==> src/rtl/alu_operand_sequencer.sv <==
`default_nettype none
// ============================================================================
//  Module      : alu_operand_sequencer
//  Description : Collects operand A, operand B and an opcode from one shared
//                data bus. Each field loads on a rising edge of its own level
//                request. When all three fields are loaded, the operand set is
//                presented to a downstream ALU with a valid/ready handshake.
//  Revision    : 1.0 - initial release
// ============================================================================
module alu_operand_sequencer #(
  parameter  int DATA_WIDTH = 8,
  parameter  int MODE_WIDTH = 6,
  localparam int BUS_WIDTH  = (DATA_WIDTH > MODE_WIDTH) ? DATA_WIDTH : MODE_WIDTH
) (
  input  logic                         i_clk,
  input  logic                         i_rst,
  input  logic signed [BUS_WIDTH-1:0]  i_data_bus,
  input  logic                         i_load_A,
  input  logic                         i_load_B,
  input  logic                         i_load_op,
  input  logic                         i_ready,
  output logic signed [DATA_WIDTH-1:0] o_A,
  output logic signed [DATA_WIDTH-1:0] o_B,
  output logic        [MODE_WIDTH-1:0] o_mode,
  output logic                         o_valid,
  output logic        [2:0]            o_loaded
);

  typedef enum logic [0:0] {
    ST_COLLECT = 1'b0,
    ST_FULL    = 1'b1
  } state_t;

  state_t                 state_q, state_d;
  logic [2:0]             ld_prev_q, ld_prev_d;  // {op, B, A} previous samples
  logic [2:0]             loaded_q, loaded_d;    // {op, B, A} loaded flags
  logic [DATA_WIDTH-1:0]  a_q, a_d;
  logic [DATA_WIDTH-1:0]  b_q, b_d;
  logic [MODE_WIDTH-1:0]  mode_q, mode_d;

  logic [2:0]             ld_now;
  logic [2:0]             ld_edge;
  logic [2:0]             ld_win;

  assign ld_now = {i_load_op, i_load_B, i_load_A};

  // Rising-edge detect per request, then one-hot priority A > B > op;
  // losing edges are simply dropped.
  always_comb begin
    ld_edge   = ld_now & ~ld_prev_q;
    ld_win    = 3'b000;
    if (ld_edge[0]) begin
      ld_win = 3'b001;
    end else if (ld_edge[1]) begin
      ld_win = 3'b010;
    end else if (ld_edge[2]) begin
      ld_win = 3'b100;
    end
  end

  // Next-state, register capture and loaded-flag bookkeeping.
  always_comb begin
    state_d   = state_q;
    loaded_d  = loaded_q;
    a_d       = a_q;
    b_d       = b_q;
    mode_d    = mode_q;
    ld_prev_d = ld_now;

    if (ld_win[0]) a_d    = i_data_bus[DATA_WIDTH-1:0];
    if (ld_win[1]) b_d    = i_data_bus[DATA_WIDTH-1:0];
    if (ld_win[2]) mode_d = i_data_bus[MODE_WIDTH-1:0];

    case (state_q)
      ST_COLLECT: begin
        // i_ready is ignored while collecting.
        loaded_d = loaded_q | ld_win;
        if (loaded_d == 3'b111) begin
          state_d = ST_FULL;
        end
      end
      ST_FULL: begin
        // A consume clears the flags; a simultaneous load leaves only its bit.
        // Without a consume, loads overwrite and the flags stay all-ones.
        if (i_ready) begin
          state_d  = ST_COLLECT;
          loaded_d = ld_win;
        end
      end
      default: begin
        state_d  = ST_COLLECT;
        loaded_d = 3'b000;
      end
    endcase
  end

  // State and datapath registers with synchronous reset.
  always_ff @(posedge i_clk) begin
    if (i_rst) begin
      state_q   <= ST_COLLECT;
      ld_prev_q <= 3'b000;
      loaded_q  <= 3'b000;
      a_q       <= '0;
      b_q       <= '0;
      mode_q    <= '0;
    end else begin
      state_q   <= state_d;
      ld_prev_q <= ld_prev_d;
      loaded_q  <= loaded_d;
      a_q       <= a_d;
      b_q       <= b_d;
      mode_q    <= mode_d;
    end
  end

  assign o_A      = a_q;
  assign o_B      = b_q;
  assign o_mode   = mode_q;
  assign o_loaded = loaded_q;
  assign o_valid  = (state_q == ST_FULL);

endmodule
`default_nettype wire
==> config.mk <==
export PLATFORM = asap7
export DESIGN_NAME = alu_operand_sequencer
export DESIGN_NICKNAME = d
export VERILOG_FILES = /design/src/rtl/alu_operand_sequencer.sv
export SDC_FILE = /design/constraint.sdc
export NUM_CORES = 1
export LEC_CHECK = 0
export BUFFER_PORTS_ARGS = -buffer_cell BUFx2_ASAP7_75t_R
export CAP_MARGIN = 15
export CELL_PAD_IN_SITES_DETAIL_PLACEMENT = 1
export CELL_PAD_IN_SITES_GLOBAL_PLACEMENT = 2
export CORE_MARGIN = 1
export CORE_UTILIZATION = 29
export CORNER = TC
export CTS_CLUSTER_DIAMETER = 20
export DETAILED_ROUTE_END_ITERATION = 10
export MAX_ROUTING_LAYER = M5
export PLACE_DENSITY = 0.76
export SLEW_MARGIN = 10
export SYNTH_ARGS = -nofsm -noshare
export SYNTH_HDL_FRONTEND = slang
export SYNTH_SLANG_ARGS = --single-unit
==> constraint.sdc <==
# times in ps, capacitances in fF
create_clock -name i_clk -period 190 [get_ports i_clk]
set_clock_uncertainty 20 [all_clocks]
set_input_delay 19 -clock i_clk [delete_from_list [all_inputs] [get_ports i_clk]]
set_output_delay 19 -clock i_clk [all_outputs]
set_load 5 [all_outputs]
Word level (Yosys, flattened, before mapping)
Cells that the tools add are included.
Cells by class
  eq/ne operators: 2
  bitwise logic cells: 4
  mux-type cells: 8
Operator list (number)
  2-to-1 mux 3 bit: 4
  case mux 3 bit (2 select lines): 1
  bitwise AND 3 bit: 1
  == test 3 bit, second input constant: 1
  NOT 3 bit: 1
  bitwise OR 3 bit: 1
  2-to-1 mux 1 bit: 2
  != test 2 bit, second input constant: 1
  case mux 1 bit (2 select lines): 1
  NOT 1 bit: 1
Word-level totals
  word-level logic and storage cells: 20
  flip-flop bits (word level): 29
  output and inout bits: 26
  bits of input ports: 14

Logic depth before layout (Yosys ltp)
  word-level depth: 9
  gate-level depth with buffers: 4
  gate-level depth less buffers: 3

Least setup slack after synthesis
No wires, ideal clock.
  path type: register -> register
  start point: register ld_prev_q[0]
  end point: register b_q[0] (netlist: o_B[0])
  arrival: 162.0 ps
  library setup time: 20.2 ps
  slack: -12.2 ps
  data required time: 149.8 ps
  cell stages (with the launch flop): 5
  path buffers: 1
  cell sequence: DFFHQNx1 AND2x2 BUFx6f NOR2x1 OA211x2
On the way
  longest elaborated chain between the ends: 3
RTL lines
  start, declared: line 35  | logic [2:0] ld_prev_q, ld_prev_d;
  start signal, assigned: line 108  | ld_prev_q <= ld_prev_d;
  NOT 3 bit: line 50  | ld_edge = ld_now & ~ld_prev_q;
  bitwise AND 3 bit: line 50
  2-to-1 mux 3 bit: line 52  | if (ld_edge[0]) begin
  end signal, assigned: line 104  | b_q <= '0;
  end signal, assigned: line 111  | b_q <= b_d;
  end, declared: line 38  | logic [DATA_WIDTH-1:0] b_q, b_d;
Every way passes these cells.
A chain may end at the register's enable or synchronous reset.

Final worst setup path
  start point: register ld_prev_q[0]
  end point: register mode_q[4] (netlist: o_mode[4])
On the way
  longest elaborated chain between the ends: 3
RTL lines
  NOT 3 bit: line 50
  bitwise AND 3 bit: line 50
  2-to-1 mux 3 bit: line 52
  end signal, assigned: line 112  | mode_q <= mode_d;
  end, declared: line 39  | logic [MODE_WIDTH-1:0] mode_q, mode_d;
Every way passes these cells.

==> impl_metrics.py <==
metrics = {
    "die": {
        "die-area_um2": 94.6,
        "num_rows": 28,
        "die_x_um": 9.73,
        "core_area_um2": 58.0,
        "dieHeight_um": 9.73,
        "start_util_pct": 29.9,
        "io_pins": 40,
    },
    "setup_path": {
        "arrival_ps": 229,
        "crit_required_ps": 216,
        "worstSetupPathType": "flop to flop",
        "cp_max_fo": 5,
        "cp-end-kind": "flop",
        "critPathLaunchType": "flop",
    },
    "pwr": {
        "power_density_nw_per_um2": 19000,
        "p_leak_nw": 24.7,
        "power_frac_comb_pct": 22.2,
        "power.share.clock_pct": 37.9,
        "swShare_pct": 25.9,
        "ir_drop_v": 0.00345,
        "p_seq_share_pct": 39.9,
        "power_w": 0.000501,
        "p_sw_w": 0.000130,
        "internal-power_w": 0.000371,
    },
    "clocking": {
        "cts_tree": "done",
        "clkSinkCount": 29,
        "ctsRootBufferMaster": "BUFx2",
        "worstSkewPairLatency_ps": 50,
        "path_clk_slew_ps": 30,
        "cts_buffer_depth": 2,
        "numCtsBuffers": 5,
        "ctsHtreeMaxLevel": 2,
    },
    "layout": {
        "area_growth_syn_to_layout_pct": 51.9,
        "multi_input_area_um2": 7.52,
        "nets": 222,
        "n_fill_cell": 390,
        "final_cell_mix": "BUFx3 (40), BUFx2 (39), DFFHQNx1 (29)",
        "num_antenna_cells": 0,
        "seqCellArea_um2": 8.46,
        "drive_above_1_share_pct": 61.2,
        "fin_cells": 265,
        "layout_commonest_cell": "BUFx3",
    },
    "run_status": {
        "status": "complete, but fails checks",
        "violations": "negative setup slack",
    },
    "sta": {
        "drv_slew": 0,
        "maxSlewHeadroom_pct": 82.8,
        "period_share_pct": 107,
        "fmax_mhz": 4930,
        "setup_ws_ps": -12.8,
        "fin_crit_ps": 203,
        "rsz0062_at_grt": "yes",
        "holdWs_ps": 3.97,
        "hold_viol_final": 0,
        "setup_viol": 24,
        "tightest_slew_ps": 54.9,
        "tns_ps": -183,
    },
    "min_path": {
        "hold_path_class": "input port to flop",
    },
    "synthesis": {
        "syn_nets": 144,
        "synth.ff_latch_count": 29,
        "synthCells": 130,
        "synth_top_area_share_pct": 48.9,
        "synthDistinctLibCells": 15,
        "yosysWarnings": 1,
        "yosys.area.top_type": "DFFHQNx1",
        "yosysSeqAreaShare_pct": 48.9,
        "synth_area_um2": 17.3,
        "synth.area.top_cells": "DFFHQNx1 (49%), OA211x2 (18%), OR3x1 (8.1%), INVx1 (6.8%), OR2x2 (3.5%)",
        "syn_avg_cell_area_um2": 0.133,
    },
    "drt": {
        "ant_nets": 0,
        "wirelength_um": 435,
        "drt_iter0_drc": 29,
        "vias_per_cell": 5.34,
        "dr_wl_m3_um": 210,
        "wl_m2_um": 178,
        "vias": 1414,
        "first_pass_iters": 2,
        "wl_per_cell_um": 1.64,
        "post-route-drc-count": 0,
        "wl_m4_um": 27,
    },
    "flow_run": {
        "max_cap_violations": 0,
    },
    "placed_design": {
        "dp.cells": 226,
        "portBuffers": 39,
        "gp_congestion": 0.555,
        "hpwlAfterDp_um": 304,
    },
    "global_routing": {
        "grt_overflow": 0,
        "grt_max_degree": 17,
        "grt_pass1_wl_um": 671,
        "grtUsageTotal_pct": 7.31,
        "grt_pass1_vias": 1512,
    },
}
==> power by group through the flow <==
stage	registers [W]	clock network (W)	logic, W
6_report	0.000200	0.000190	0.000111
4_1_cts	0.000200	0.000192	0.000104
5_1_grt	0.000200	0.000198	0.000116
3_3_place_gp	0.000208	0	0.0000897
2_1_floorplan	0.000207	0	0.0000653
3_5_place_dp	0.000208	0	0.0000905
==> flip-flops by register name, indices dropped and copies added (netlist names) <==
register	cells
o_mode	6
o_A	8
o_B	8
o_loaded	3
o_valid	1
ld_prev_q	3
==> routing by layer <==
layer | vias up | global-route usage (%) | part of all wire, %
M5 | 0 | 2.37 | 4.1
M1 | 595 | - | -
M7 | - | - | 0
M4 | 24 | 3.12 | 6.2
M6 | 0 | - | 0
M3 | 56 | 10.6 | 48
M2 | 739 | 11.5 | 41
==> final timing paths <==
check	start	endpoint	slack, ps	cells after the start
max	ld_prev_q[0]	o_mode[4]	-13	3
min	i_ready	o_valid	4	4
max reg2reg	ld_prev_q[0]	o_mode[4]	-13	3
min reg2reg	o_loaded[1]	o_loaded[1]	53	2
==> layout make-up <==
class	count	share of cell area [%]
Clock buffer	8	4.60
Timing Repair Buffer	76	23.8
Sequential cell	29	32.2
Inverter	27	4.55
Tap cell	56	6.21
Multi-Input combinational cell	69	28.6
==> stage by stage <==
stage	worst slack, ps	instance area (um2)	utilization (%)
final	-12.8	26.3	45.3
after global placement	-15.3	22.0	37.9
after detailed placement	-19.6	22.0	37.9
after global routing	-17.8	26.3	45.3
after floorplan	-5.28	17.5	-
after CTS	-12.8	25.3	43.7
==> cell usage after synthesis (all sizes together) <==
| master | count |
|---|---|
| INV | 27 |
| OR2 | 7 |
| OA211 | 26 |
| OR3 | 16 |
| AOI211 | 2 |
| AO22 | 1 |
| OAI21 | 3 |
| NOR2 | 3 |
| NAND2 | 5 |
| AO32 | 1 |
| AND2 | 4 |
| BUF | 6 |
| DFFHQN | 29 |
==> logic make-up after synthesis <==
logic type      count (synthesis)  synth area share [%]
buf+inv                        33                  10.4
flops                          29                  48.9
simple gates                   35                  17.7
compound gates                 33                  23.1
==> repair_timing <==
action                     in CTS  in global routing
gates cloned                    1                  0
gates resized for setup        10                 23
hold buffers                   17                  4
hold endpoints to repair       13                  6
setup endpoints to repair      30                 51
pin swaps                       8                  2
setup buffers                   6                  3
==> worst max-delay path: stages, from the launching register on <==
cell      delay, ps
DFFHQNx1         69
AO22x2           43
OR3x1            29
OA211x2          36
No activity file was read; power rests on OpenSTA's default activity.
